`config.mk`:
```
export PLATFORM = ihp-sg13g2
export DESIGN_NAME = mips32_mem_arbiter_flat
export DESIGN_NICKNAME = d
export VERILOG_FILES = /design/src/rtl/mips32_mem_arbiter_if.sv /design/src/rtl/mips32_mem_arbiter.sv /design/src/flat_wrapper.sv
export SDC_FILE = /design/constraint.sdc
export NUM_CORES = 1
export LEC_CHECK = 0
export BUFFER_PORTS_ARGS = -buffer_cell sg13g2_buf_2
export CAP_MARGIN = 20
export CORE_MARGIN = 24
export CORE_UTILIZATION = 39
export DETAILED_ROUTE_END_ITERATION = 8
export PLACE_DENSITY = 0.94
export SYNTH_ARGS = -nofsm -noshare
export SYNTH_HDL_FRONTEND = slang
export SYNTH_SLANG_ARGS = --single-unit
```
`constraint.sdc`:
```
create_clock -name clk1 -period 1.7 [get_ports clk1]
set_input_delay 0.34 -clock clk1 [delete_from_list [all_inputs] [get_ports clk1]]
set_output_delay 0.34 -clock clk1 [all_outputs]
set_load 0.02 [all_outputs]
```
`src/rtl/mips32_mem_arbiter_if.sv`:
```
// mips32_mem_arbiter_if: fetch, data and memory port bundle of the unified memory arbiter
interface mips32_mem_arbiter_if #(parameter int ADDR_W = 10, parameter int DATA_W = 32);
  logic              if_req;
  logic [ADDR_W-1:0] if_addr;
  logic              if_gnt;
  logic              if_rvalid;
  logic [DATA_W-1:0] if_rdata;
  logic              dm_req;
  logic              dm_we;
  logic [ADDR_W-1:0] dm_addr;
  logic [DATA_W-1:0] dm_wdata;
  logic              dm_gnt;
  logic              dm_rvalid;
  logic [DATA_W-1:0] dm_rdata;
  logic              mem_en;
  logic              mem_we;
  logic [ADDR_W-1:0] mem_addr;
  logic [DATA_W-1:0] mem_wdata;
  logic [DATA_W-1:0] mem_rdata;
  modport slave (
    input  if_req, if_addr, dm_req, dm_we, dm_addr, dm_wdata, mem_rdata,
    output if_gnt, if_rvalid, if_rdata, dm_gnt, dm_rvalid, dm_rdata,
           mem_en, mem_we, mem_addr, mem_wdata
  );
  modport master (
    output if_req, if_addr, dm_req, dm_we, dm_addr, dm_wdata, mem_rdata,
    input  if_gnt, if_rvalid, if_rdata, dm_gnt, dm_rvalid, dm_rdata,
           mem_en, mem_we, mem_addr, mem_wdata
  );
endinterface

```
`src/rtl/mips32_mem_arbiter.sv`:
```
// mips32_mem_arbiter: shares one memory port between fetch and load/store, data first with a fetch starvation guard
module mips32_mem_arbiter #(
  parameter int ADDR_W       = 10,
  parameter int DATA_W       = 32,
  parameter int STARVE_LIMIT = 4
) (
  input  logic                clk1,
  input  logic                rst_n,
  input  logic                halted,
  mips32_mem_arbiter_if.slave bus,
  output logic [15:0]         conflict_cnt
);
  typedef enum logic [1:0] {NONE, IFO, DMO} owner_t;
  localparam logic [3:0] LIM = 4'(STARVE_LIMIT);
  owner_t      owner_q, owner_d;
  logic [3:0]  starve_q, starve_d;
  logic [15:0] conflict_q, conflict_d;
  logic        ifr, boost, if_g, dm_g;
  always_ff @(posedge clk1 or negedge rst_n)
    if (!rst_n) begin
      owner_q    <= NONE;
      starve_q   <= '0;
      conflict_q <= '0;
    end else begin
      owner_q    <= owner_d;
      starve_q   <= starve_d;
      conflict_q <= conflict_d;
    end
  // grants are gated by rst_n so nothing reaches memory while reset is held
  always_comb begin
    ifr        = bus.if_req & ~halted;
    boost      = starve_q == LIM;
    if_g       = rst_n & ifr & (boost | ~bus.dm_req);
    dm_g       = rst_n & bus.dm_req & ~if_g;
    starve_d   = (if_g | ~ifr) ? 4'd0 : boost ? starve_q : starve_q + 4'd1;
    owner_d    = if_g ? IFO : (dm_g & ~bus.dm_we) ? DMO : NONE;
    conflict_d = (bus.dm_req & ifr & ~&conflict_q) ? conflict_q + 16'd1 : conflict_q;
  end
  always_comb begin
    bus.if_gnt    = if_g;
    bus.dm_gnt    = dm_g;
    bus.mem_en    = if_g | dm_g;
    bus.mem_we    = dm_g & bus.dm_we;
    bus.mem_addr  = if_g ? bus.if_addr : dm_g ? bus.dm_addr : {ADDR_W{1'b0}};
    bus.mem_wdata = dm_g ? bus.dm_wdata : {DATA_W{1'b0}};
    bus.if_rvalid = owner_q == IFO;
    bus.dm_rvalid = owner_q == DMO;
    bus.if_rdata  = (owner_q == IFO) ? bus.mem_rdata : {DATA_W{1'b0}};
    bus.dm_rdata  = (owner_q == DMO) ? bus.mem_rdata : {DATA_W{1'b0}};
  end
  assign conflict_cnt = conflict_q;
endmodule

```
`src/flat_wrapper.sv`:
```
// flat-port wrapper written by rule: the top's interface ports become plain ports
module mips32_mem_arbiter_flat 
#(
  parameter int ADDR_W       = 10,
  parameter int DATA_W       = 32,
  parameter int STARVE_LIMIT = 4
)
  (clk1, rst_n, halted, conflict_cnt, bus_if_req, bus_if_addr, bus_dm_req, bus_dm_we, bus_dm_addr, bus_dm_wdata, bus_mem_rdata, bus_if_gnt, bus_if_rvalid, bus_if_rdata, bus_dm_gnt, bus_dm_rvalid, bus_dm_rdata, bus_mem_en, bus_mem_we, bus_mem_addr, bus_mem_wdata);
  mips32_mem_arbiter_if #(.ADDR_W(ADDR_W), .DATA_W(DATA_W)) bus_i ();
  input  logic clk1;
  input  logic rst_n;
  input  logic halted;
  output logic [15:0] conflict_cnt;
  input wire logic [$bits(bus_i.if_req)-1:0] bus_if_req;
  input wire logic [$bits(bus_i.if_addr)-1:0] bus_if_addr;
  input wire logic [$bits(bus_i.dm_req)-1:0] bus_dm_req;
  input wire logic [$bits(bus_i.dm_we)-1:0] bus_dm_we;
  input wire logic [$bits(bus_i.dm_addr)-1:0] bus_dm_addr;
  input wire logic [$bits(bus_i.dm_wdata)-1:0] bus_dm_wdata;
  input wire logic [$bits(bus_i.mem_rdata)-1:0] bus_mem_rdata;
  output wire logic [$bits(bus_i.if_gnt)-1:0] bus_if_gnt;
  output wire logic [$bits(bus_i.if_rvalid)-1:0] bus_if_rvalid;
  output wire logic [$bits(bus_i.if_rdata)-1:0] bus_if_rdata;
  output wire logic [$bits(bus_i.dm_gnt)-1:0] bus_dm_gnt;
  output wire logic [$bits(bus_i.dm_rvalid)-1:0] bus_dm_rvalid;
  output wire logic [$bits(bus_i.dm_rdata)-1:0] bus_dm_rdata;
  output wire logic [$bits(bus_i.mem_en)-1:0] bus_mem_en;
  output wire logic [$bits(bus_i.mem_we)-1:0] bus_mem_we;
  output wire logic [$bits(bus_i.mem_addr)-1:0] bus_mem_addr;
  output wire logic [$bits(bus_i.mem_wdata)-1:0] bus_mem_wdata;
  assign bus_i.if_req = bus_if_req;
  assign bus_i.if_addr = bus_if_addr;
  assign bus_i.dm_req = bus_dm_req;
  assign bus_i.dm_we = bus_dm_we;
  assign bus_i.dm_addr = bus_dm_addr;
  assign bus_i.dm_wdata = bus_dm_wdata;
  assign bus_i.mem_rdata = bus_mem_rdata;
  assign bus_if_gnt = bus_i.if_gnt;
  assign bus_if_rvalid = bus_i.if_rvalid;
  assign bus_if_rdata = bus_i.if_rdata;
  assign bus_dm_gnt = bus_i.dm_gnt;
  assign bus_dm_rvalid = bus_i.dm_rvalid;
  assign bus_dm_rdata = bus_i.dm_rdata;
  assign bus_mem_en = bus_i.mem_en;
  assign bus_mem_we = bus_i.mem_we;
  assign bus_mem_addr = bus_i.mem_addr;
  assign bus_mem_wdata = bus_i.mem_wdata;
  mips32_mem_arbiter #(.ADDR_W(ADDR_W), .DATA_W(DATA_W), .STARVE_LIMIT(STARVE_LIMIT)) u_core (.clk1(clk1), .rst_n(rst_n), .halted(halted), .bus(bus_i), .conflict_cnt(conflict_cnt));
endmodule
```
* After elaboration in Yosys (flattened, before gate mapping)
Index checks and enable logic that the tools add are counted.
W data, S select, Z words.
** Word-level totals
- Bits in registers :: 22
- Input bits :: 90
- Output and inout bits :: 128
- Logic and storage cells :: 37
** Cells by class
- $add $sub $neg :: 2
- Eq/ne operators :: 4
- Multiplexer cells :: 9
- Bitwise gates (word level) :: 17
- Reduce and logical (&&, ||, !) cells :: 2
** Operator list (count)
- $mux W32 :: 3
- $mux W10 :: 2
- $add A16 B1 Y16 const B :: 1
- $reduce_and A16 Y1 :: 1
- $and A1 B1 Y1 :: 9
- $mux W4 :: 2
- $not A1 Y1 :: 5
- $add A4 B1 Y4 const B :: 1
- $eq A4 B3 Y1 const B :: 1
- $mux W2 :: 2
- $or A1 B1 Y1 :: 3
- $eq A2 B1 Y1 const B :: 1
- $eq A2 B2 Y1 const B :: 1
- $ne A2 B2 Y1 const B :: 1
- $logic_not A1 Y1 :: 1

* Logic depth before layout (Yosys ltp)
Gate-level depths: netlist of the first run.
- Depth in word-level cells :: 9
- Depth in mapped cells :: 6
- Gate-level depth less buffers :: 4

* Least setup slack after synthesis of the first run
Ideal clock, no wire load.
- Path type :: input to output
- From :: input port halted
- To :: output port bus_mem_wdata[23]
- Arrival :: 1.231 ns
- Required time :: 1.360 ns
- Setup slack :: 0.129 ns
- Stages :: 6
- Path buffers :: 2
- Path through :: nand2b_1 > or2_1 > a21oi_1 > buf_1 > buf_1 > nor2_1
** Between the ends
- Cells in the longest elaborated chain, start to end :: 7
** RTL lines
- start, declared :: RTL line flat_wrapper.sv:12 : input logic halted;
- $not A1 Y1 :: RTL line mips32_mem_arbiter.sv:31 : ifr = bus.if_req & ~halted;
- $and A1 B1 Y1 :: RTL line mips32_mem_arbiter.sv:31
- $and A1 B1 Y1 (2 in series) :: RTL line mips32_mem_arbiter.sv:33 : if_g = rst_n & ifr & (boost | ~bus.dm_req);
- named net bus_if_gnt :: RTL line flat_wrapper.sv:21 : output wire logic [$bits(bus_i.if_gnt)-1:0] bus_if_gnt;
- $not A1 Y1 :: RTL line mips32_mem_arbiter.sv:34 : dm_g = rst_n & bus.dm_req & ~if_g;
- $and A1 B1 Y1 :: RTL line mips32_mem_arbiter.sv:34
- $mux W32 :: RTL line mips32_mem_arbiter.sv:45 : bus.mem_wdata = dm_g ? bus.dm_wdata : {DATA_W{1'b0}};
- end, declared :: RTL line flat_wrapper.sv:30 : output wire logic [$bits(bus_i.mem_wdata)-1:0] bus_mem_wdata;
The timed path passes the listed nets, and every way through them passes these cells.

* Final worst setup path of the first run
- From :: register u_core.starve_q[2]
- To :: output port bus_mem_wdata[16]
** Between the ends
- Cells in the longest elaborated chain, start to end :: 6
** RTL lines
- start, declared :: RTL line mips32_mem_arbiter.sv:16 : logic [3:0] starve_q, starve_d;
- start signal, assigned :: RTL line mips32_mem_arbiter.sv:26 : starve_q <= starve_d;
- $eq A4 B3 Y1 :: RTL line mips32_mem_arbiter.sv:32 : boost = starve_q == LIM;
- $or A1 B1 Y1 :: RTL line mips32_mem_arbiter.sv:33
- $and A1 B1 Y1 :: RTL line mips32_mem_arbiter.sv:33
- $not A1 Y1 :: RTL line mips32_mem_arbiter.sv:34
- $and A1 B1 Y1 :: RTL line mips32_mem_arbiter.sv:34
- $mux W32 :: RTL line mips32_mem_arbiter.sv:45
Every way passes these cells.

==> results of run 1 <==
-- area by class of cell --
| class | instances | area [sq um] | area share, % |
|---|---|---|---|
| Timing Repair Buffer | 255 | 2280 | 40.6 |
| Multi-Input combinational cell | 222 | 2120 | 37.9 |
| Sequential cell | 22 | 1080 | 19.2 |
| Clock buffer | 5 | 72.6 | 1.29 |
| Inverter | 8 | 43.5 | 0.777 |
| Clock inverter | 2 | 10.9 | 0.194 |
-- worst max-delay path: cells and delay by family, from the launching register on --
family                 cells  cell delay (ps)
flip-flops                 1              190
AO/OA/AOI/OAI              1              150
buffers and inverters      4              440
AND/OR/NAND/NOR            2              280
-- cells by family (layout without fill, tap and decap cells) --
group,after synthesis,after routing,share of synthesized area (%)
AOI/OAI and AO/OA,8,8,2.25
and+or+nand+nor,189,189,48.1
buffers and inverters,28,270,5.57
DFF,22,22,31.8
muxes,14,14,7.50
xor gates and xnor gates,11,11,4.72
-- metrics by stage --
stage / utilization (%) / power, uW / cell area [sq um]
6_report: 69.3 / 1530 / 5610
3_5_place_dp: 68.0 / 1320 / 5510
2_1_floorplan: - / 1060 / 3390
4_1_cts: 69.1 / 1540 / 5590
3_3_place_gp: 68.0 / 1300 / 5510
5_1_grt: 69.3 / 1600 / 5610
-- path summary, 6_finish.rpt --
path,start,to,slack (ps),cells past startpoint
min in group asynchronous,rst_n,u_core.owner_q[1],470,2
hold / removal,u_core.conflict_cnt[10],u_core.conflict_cnt[10],300,1
setup reg to reg,u_core.conflict_cnt[1],u_core.conflict_cnt[0],450,5
max in group asynchronous,rst_n,u_core.conflict_cnt[13],740,4
setup / recovery,u_core.starve_q[2],bus_mem_wdata[16],100,7
hold reg to reg,u_core.conflict_cnt[10],u_core.conflict_cnt[10],300,1
-- routing by layer --
| layer | share of wire, % | GRT usage [%] | vias to the layer above |
|---|---|---|---|
| Metal4 | 2.1 | 0.421 | 0 |
| Metal5 | 0 | 0 | - |
| Metal1 | - | - | 1360 |
| Metal2 | 53 | 24.5 | 1172 |
| Metal3 | 45 | 14.4 | 47 |
-- registers in the layout (all words and copies together) (netlist names) --
signal and cells:
u_core.conflict_cnt 16, u_core.owner_q 2, u_core.starve_q 4
-- power by group --
group / switching (uW) / total (uW) / internal, uW
logic: 251 / 459 / 207
clock network: 108 / 220 / 112
registers: 53.8 / 853 / 800
-- placed cells by master (no fill, tap or decap), types with 2 or more instances in the layout --
master and instances:
buf_2 222, and2_1 76, nor2_1 39, nand2_1 38, buf_1 31, dfrbpq_1 22
mux2_1 14, inv_1 10, xnor2_1 9, nor3_1 8, nand4_1 6, buf_4 6
nor2b_1 4, nand3_1 4, a21oi_1 4, nand2b_1 3, or2_1 2, nand3b_1 2
and4_1 2, xor2_1 2, o21ai_1 2, nor4_1 2
==> flow_summary.toml, run 1 <==
[die]
dieHeight_microns = 141
core_sq_um = 8100
ios = 218
rows = 23
fp.dieW_microns = 141
tap_cells = 0
start_util_pct = 41.8
die-area_sq_um = 19900

[grt]
grt_pass1_wl_microns = 20300
overflow = 0
track_usage_pct = 9.52
antenna_found_initial = 0
grt_pass1_vias = 2526
grt_max_degree = 9

[run]
cap_viol_max_count = 0

[placement]
dp.final_hpwl_microns = 13100
gp_congestion = 0.664
dp.cells = 507
port_buffers = 217
dpl_worst_slack_ps = 99.9

[logic_synthesis]
syn_area_per_cell_sq_um = 12.4
yosysMostFrequentCell = "and2_1"
synth_seq_cells = 22
synth_fp_nets = 362
ys_top_cells_by_area = "dfrbpq_1 (32%), and2_1 (20%), nor2_1 (8.4%)"
synthFlopType = "dfrbpq_1"
synth_cell_type_count = 24
synth.cell_area_sq_um = 3390
yosysTopAreaCell = "dfrbpq_1"
ys_seq_area_share_pct = 31.8
synth_commonest_cells = "and2_1 (76), nor2_1 (39), nand2_1 (38)"
synth_warnings = 1
syn_inst = 272
synth_top_area_share_pct = 31.8

[clock_tree]
cts-hold-fix-buffers = 0
postCtsSetupRepairBufs = 0
cts_buffers = 5
cts_tree = "built"
post_cts_resize_count = 0
path_clk_slew_ps = 40
root_buffer = "buf_4"
clock_path_buffers = 2
clock_sinks = 22
ctsHtreeMaxLevel = 2
clk_latency_ps = 180

[cells_and_area]
instances_no_fill = 514
final_layout_size_suffix_gt1_share_pct = 44.9
num-fill-cells = 439
synthToLayoutAreaGrowth_pct = 65.6
layout.nets = 604
antenna_cells = 0

[power]
p_leak_uw = 0.192
power.density_nw_per_um2 = 273
ir_drop_v = 0.00249

[timing]
hold_viol = 0
max_slew_margin_pct = 87.3
worstMarginPinSlew_ps = 318
clock_skew_ps = 3.32
tns_ps = 0
hold_ws_ps = 296
setup_ws_ps = 99.9
drv_fanout = 0
period_share_pct = 94.1
fmax_mhz = 625
min_period_ps = 1600
drv_slew = 0
setup_viol = 0

[setup_path]
endpoint_kind = "output port"
cp_max_fo = 5
cp.arrival_ps = 1260
cp_data_required_time_ps = 1360
worstPathCellList = "inv_1 -> or4_1 -> a21oi_2 -> buf_1 -> buf_1 -> nor2_1 -> buf_2"
slowest_delay_ps = 220
cpMaxStageDelayCell = "or4_1"
crit_path_start_kind = "flop"
crit_type = "reg -> out"
critPathMostFrequentCell = "buf_1"

[detailed_routing]
drt-initial-drc-count = 192
wl_metal4_microns = 311
wl_metal2_microns = 7690
wl_microns = 14600
drtAntennaViolNets = 0
wl_metal3_microns = 6610
drc = 0
avgViaCountPerCell = 5.02
dr_total_vias = 2579
detail_route.wl_per_cell_microns = 28.4
firstDrtPassIters = 4

[worst_hold_path]
hold_path.class = "reg -> reg"

[run_status]
status = "finished clean"
Power figures use the tool's default switching activity.
==> run 2: changes to the inputs <==
Settings changed: ABC_AREA from default to 1.
==> run 2 against run 1 <==
Final cell count rose by 11%; register-to-register slack got worse by 370 ps; sequential cell count did not move; core utilization fell by 0.58 points; routed wire length rose by 2.7%; hold slack got worse by 12 ps; clock power rose by 2%; critical path type is now reg -> reg.
==> flow_summary.toml, run 2 <==
[logic_synthesis]
synth_seq_cells = 22
yosysMostFrequentCell = "nor2_1"
ys_seq_area_share_pct = 31.3
synthFlopType = "dfrbpq_1"
ys_top_cells_by_area = "dfrbpq_1 (31%), nor2_1 (16%), nor2b_1 (10%)"
synth_warnings = 1
syn_area_per_cell_sq_um = 10.9
synth.cell_area_sq_um = 3440
synth_top_area_share_pct = 31.3
syn_inst = 316
synth_cell_type_count = 19
synth_commonest_cells = "nor2_1 (78), inv_1 (60), nor2b_1 (39)"
synth_fp_nets = 406
yosysTopAreaCell = "dfrbpq_1"

[grt]
antenna_found_initial = 0
overflow = 0
grt_pass1_vias = 2703
grt_max_degree = 9
track_usage_pct = 9.36
grt_pass1_wl_microns = 20300

[worst_hold_path]
hold_path.class = "in -> reg"
hold_start = "bus_dm_we"
min_to = "u_core.owner_q[1]"
min_path_cells = 2

[clock_tree]
clock_sinks = 22
clock_path_buffers = 2
path_clk_slew_ps = 40
root_buffer = "buf_4"
ctsHtreeMaxLevel = 2
cts_buffers = 5
cts_tree = "built"
clk_latency_ps = 190

[cells_and_area]
final_layout_size_suffix_gt1_share_pct = 47.3
final_cell_mix = "buf_2 (225), nor2_1 (77), inv_1 (60)"
layout.nets = 663
instances_no_fill = 573
num-fill-cells = 438
synthToLayoutAreaGrowth_pct = 69.3
antenna_cells = 0
final_common_cell = "buf_2"
largest_register_ffs = 16

[timing]
max_slew_margin_pct = 92.2
min_period_ps = 1620
hold_ws_ps = 285
hold_viol = 0
rsz0062_at_grt = "yes"
setup_viol = 0
period_share_pct = 95.5
worstMarginPinSlew_ps = 197
drv_slew = 0
fmax_mhz = 616
clock_skew_ps = 3.47
drv_fanout = 0

[power]
ir_drop_v = 0.00447
p_leak_uw = 0.211
power.density_nw_per_um2 = 242
power.total_uw = 1410

[setup_path]
crit_type = "reg -> reg"
cp_data_required_time_ps = 1780
reg2reg_from = "u_core.conflict_cnt[0]"
crit_path_start_kind = "flop"
r2r-end = "u_core.conflict_cnt[13]"
cp_max_fo = 7
reg2reg_depth = 12
endpoint_kind = "flop"
cp.arrival_ps = 1700
r2r_slack_ps = 80

[run_status]
status = "finished clean"

[die]
dieHeight_microns = 142
tap_cells = 0
core_sq_um = 8490
fp.dieW_microns = 142
start_util_pct = 40.6
die-area_sq_um = 20200
rows = 24
ios = 218

[detailed_routing]
drc = 0
detail_route.wl_per_cell_microns = 26.2
drt-initial-drc-count = 221
wl_microns = 15000
firstDrtPassIters = 4
dr_total_vias = 2839
avgViaCountPerCell = 4.95
drtAntennaViolNets = 0

[placement]
dp.final_hpwl_microns = 13100
gp_congestion = 0.656
port_buffers = 217
dp.cells = 550

[run]
cap_viol_max_count = 0
[run 2: changes by cell type in the layout (fill, tap and decap cells not counted), moves of 9 or more]
cell,delta
nor2b_1,+34
nor2_1,+38
inv_1,+50
nand3_1,+13
o21ai_1,+12
nand2_2,+22
and2_1,-76
nand2_1,-9
mux2_1,-14
[run 2: logic make-up (layout without fill, tap and decap cells)]
group | after synthesis | after routing | synth area share [%]
AND/OR/NAND/NOR | 193 | 193 | 47.1
buffers and inverters | 76 | 333 | 13.8
flip-flops | 22 | 22 | 31.3
AO/OA/AOI/OAI | 17 | 17 | 4.48
XOR/XNOR | 8 | 8 | 3.37
[run 2: repair_timing]
item | 4_1_cts | 5_1_grt
hold endpoints to repair | 0 | 0
gates resized for setup | 2 | 23
pin swaps | 0 | 5
setup buffers | 0 | 16
setup endpoints to repair | 8 | 55
gates cloned | 0 | 0
hold buffers | 0 | 0
[run 2: routing by layer]
metal	global-route usage, %	routed length (microns)
Metal5	0	0
Metal4	0.303	692
Metal3	14.5	6430
Metal2	23.6	7890
[run 2: layout make-up]
| cell class | instances | area, sq um | area share [%] |
|---|---|---|---|
| clock buffer | 5 | 72.6 | 1.24 |
| clock inverter | 2 | 10.9 | 0.187 |
| timing repair buffer | 265 | 2410 | 41.4 |
| multi-input combinational | 218 | 1910 | 32.8 |
| sequential | 22 | 1090 | 18.6 |
| inverter | 61 | 341 | 5.85 |
[run 2: critical path: stages, from the launching register on]
cell	delay, ps
dfrbpq_2	220
nand2_2	70
nor3_2	90
nand4_1	150
nor3_2	110
nand3_1	150
nor3_2	180
nand3_1	170
buf_2	150
buf_2	100
nand2_1	40
nand2_1	50
nand2_1	40
[run 2: where the power goes]
group          switching [uW]  total [uW]  internal (uW)
Clock                     112         224            112
Combinational             219         406            187
Sequential               26.1         781            755
[run 2: worst max path at each step]
stage	from	end	slack [ps]	cells past startpoint
4_1_cts	u_core.starve_q[0]	bus_mem_addr[7]	10	8
5_1_grt	u_core.conflict_cnt[1]	u_core.conflict_cnt[13]	-50	12
3_3_place_gp	bus_if_req	bus_mem_addr[6]	180	8
3_5_place_dp	u_core.conflict_cnt[0]	u_core.conflict_cnt[5]	70	11
6_report	u_core.conflict_cnt[0]	u_core.conflict_cnt[13]	80	12
2_1_floorplan	u_core.conflict_cnt[0]	u_core.conflict_cnt[4]	30	12
[run 2: per-stage QoR]
step           utilization [%]  cell area (sq um)  worst slack (ps)  TNS [ps]
2_1_floorplan                -               3440              25.3         0
3_3_place_gp              65.1               5520               184         0
3_5_place_dp              65.1               5520              67.0         0
4_1_cts                   66.2               5620              14.7         0
5_1_grt                   68.7               5830             -55.0      -195
6_report                  68.7               5830              76.0         0
==> run 3: changes to the inputs <==
Settings changed: PLACE_DENSITY 0.94 to 0.83.
==> run 3 against run 2 <==
Die area is the same; first-iteration DRC count shrank 1.4%; non-clock buffer count shrank 9; register-to-register slack gained 50 ps; setup slack gained 30 ps; global-route usage shrank 0.17 points; final cell count shrank 1.6%; via count shrank 4.4%; design area shrank 1.3%; total power shrank 0.24%; sequential power shrank 0.5%; largest cell class unchanged.
==> flow_summary.toml, run 3 (synthesized netlist as in run 2, its figures left out) <==
[power]
power.density_nw_per_um2 = 245
switching_power_uw = 357
comb_power_share_pct = 28.8
seq_power_share_pct = 55.2
p_int_uw = 1050
p_leak_uw = 0.214
clkPwrFrac_pct = 16.0
swShare_pct = 25.4
ir_drop_v = 0.00425

[clock_tree]
clock_sinks = 22
root_buffer = "buf_4"
cts-hold-fix-buffers = 0
ctsHtreeMaxLevel = 2
cts_buffers = 5
cts_tree = "built"
path_clk_slew_ps = 40
clk_latency_ps = 190
clock_path_buffers = 2

[setup_path]
crit_type = "reg -> out"
r2r_slack_ps = 130
crit_path_start_kind = "flop"
endpoint_kind = "output port"
reg2reg_from = "u_core.conflict_cnt[1]"
r2r-end = "u_core.conflict_cnt[10]"
reg2reg_depth = 12
cp.arrival_ps = 1250
worstPathCellList = "inv_2 -> nor4_2 -> o21ai_1 -> nor2b_2 -> buf_2 -> inv_2 -> buf_8 -> o21ai_1 -> buf_2"
cp_data_required_time_ps = 1360
cpMaxStageDelayCell = "dfrbpq_2"
slowest_delay_ps = 190
cp_max_fo = 8

[die]
rows = 24
ios = 218
core_sq_um = 8490
start_util_pct = 40.6
fp.dieW_microns = 142
tap_cells = 0
dieHeight_microns = 142
die-area_sq_um = 20200

[detailed_routing]
drtAntennaViolNets = 0
avgViaCountPerCell = 4.81
drc = 0
firstDrtPassIters = 6
dr_total_vias = 2715
detail_route.wl_per_cell_microns = 25.9
wl_microns = 14600
drt-initial-drc-count = 218

[worst_hold_path]
hold_path.class = "in -> reg"
min_to = "u_core.owner_q[1]"
min_path_cells = 2
hold_start = "bus_dm_we"

[cells_and_area]
largest_register_ffs = 16
seq_area_sq_um = 1080
final_common_cell = "buf_2"
final_cell_mix = "buf_2 (221), nor2_1 (77), inv_1 (59)"
layout.nets = 654
synthToLayoutAreaGrowth_pct = 67.1
multi_input_area_sq_um = 1910
num-fill-cells = 451
antenna_cells = 0
instances_no_fill = 564
final_layout_size_suffix_gt1_share_pct = 47.5

[run_status]
status = "finished clean"

[placement]
port_buffers = 217
dp.cells = 550
dp.final_hpwl_microns = 13000
gp_congestion = 0.659
dpl_worst_slack_ps = 104

[grt]
track_usage_pct = 9.19
grt_pass1_wl_microns = 19900
grt_pass1_vias = 2723
grt_max_degree = 9
overflow = 0
antenna_found_initial = 0

[timing]
setup_ws_ps = 106
tns_ps = 0
fmax_mhz = 627
hold_viol = 0
min_period_ps = 1590
clock_skew_ps = 4.13
drv_slew = 0
max_slew_margin_pct = 90.8
drv_fanout = 0
setup_viol = 0
worstMarginPinSlew_ps = 231
period_share_pct = 93.8
hold_ws_ps = 270

[run]
cap_viol_max_count = 0
[run 3: how the worst max path moves through the flow]
stage	startpoint	end	slack [ps]	depth (start not counted)
2_1_floorplan	u_core.conflict_cnt[0]	u_core.conflict_cnt[4]	30	12
3_3_place_gp	bus_dm_req	bus_mem_addr[6]	190	10
3_5_place_dp	u_core.conflict_cnt[1]	u_core.conflict_cnt[2]	100	11
4_1_cts	u_core.starve_q[0]	bus_mem_addr[7]	0.9	8
5_1_grt	u_core.conflict_cnt[3]	u_core.conflict_cnt[6]	-2	12
6_report	u_core.starve_q[2]	bus_mem_addr[7]	110	9
[run 3: what timing repair did]
action / 4_1_cts / 5_1_grt
gates resized for setup: 0 / 22
setup endpoints to repair: 0 / 47
setup buffers: 0 / 7
[run 3: worst max-delay path: cells and delay by family, from the launching register on]
family,cells,cell delay [ps]
flip-flops,1,190
AO/OA/AOI/OAI,2,210
AND/OR/NAND/NOR,2,250
buffers and inverters,5,420
[run 3: area by class of cell]
| type | instances | area share [%] |
|---|---|---|
| repair buffers | 256 | 40.6 |
| clock buffers | 5 | 1.26 |
| flip-flops and latches | 22 | 18.8 |
| multi-input cells | 218 | 33.2 |
| clock inverters | 2 | 0.189 |
| inverters | 61 | 5.90 |
[run 3: metal layers]
| metal | up-vias | global-route usage [%] | routed length, microns |
|---|---|---|---|
| Metal3 | 46 | 15.3 | 6690 |
| Metal2 | 1223 | 22.1 | 7740 |
| Metal1 | 1444 | - | - |
| Metal4 | 2 | 0.0700 | 166 |
| Metal5 | - | 0 | 4 |
[run 3: power by group through the flow]
stage / logic [uW] / registers, uW / clock network [uW]
2_1_floorplan: 177 / 801 / 0
3_3_place_gp: 391 / 777 / 0
3_5_place_dp: 396 / 782 / 0
4_1_cts: 398 / 772 / 231
5_1_grt: 438 / 782 / 256
6_report: 405 / 777 / 225
[run 3: metrics by stage]
stage	util, %	instance area (sq um)	total power [uW]
finish	67.8	5750	1410
global route	67.8	5750	1480
floorplan	-	3440	977
detailed placement	65.1	5530	1180
CTS	66.1	5610	1400
global placement	65.1	5530	1170
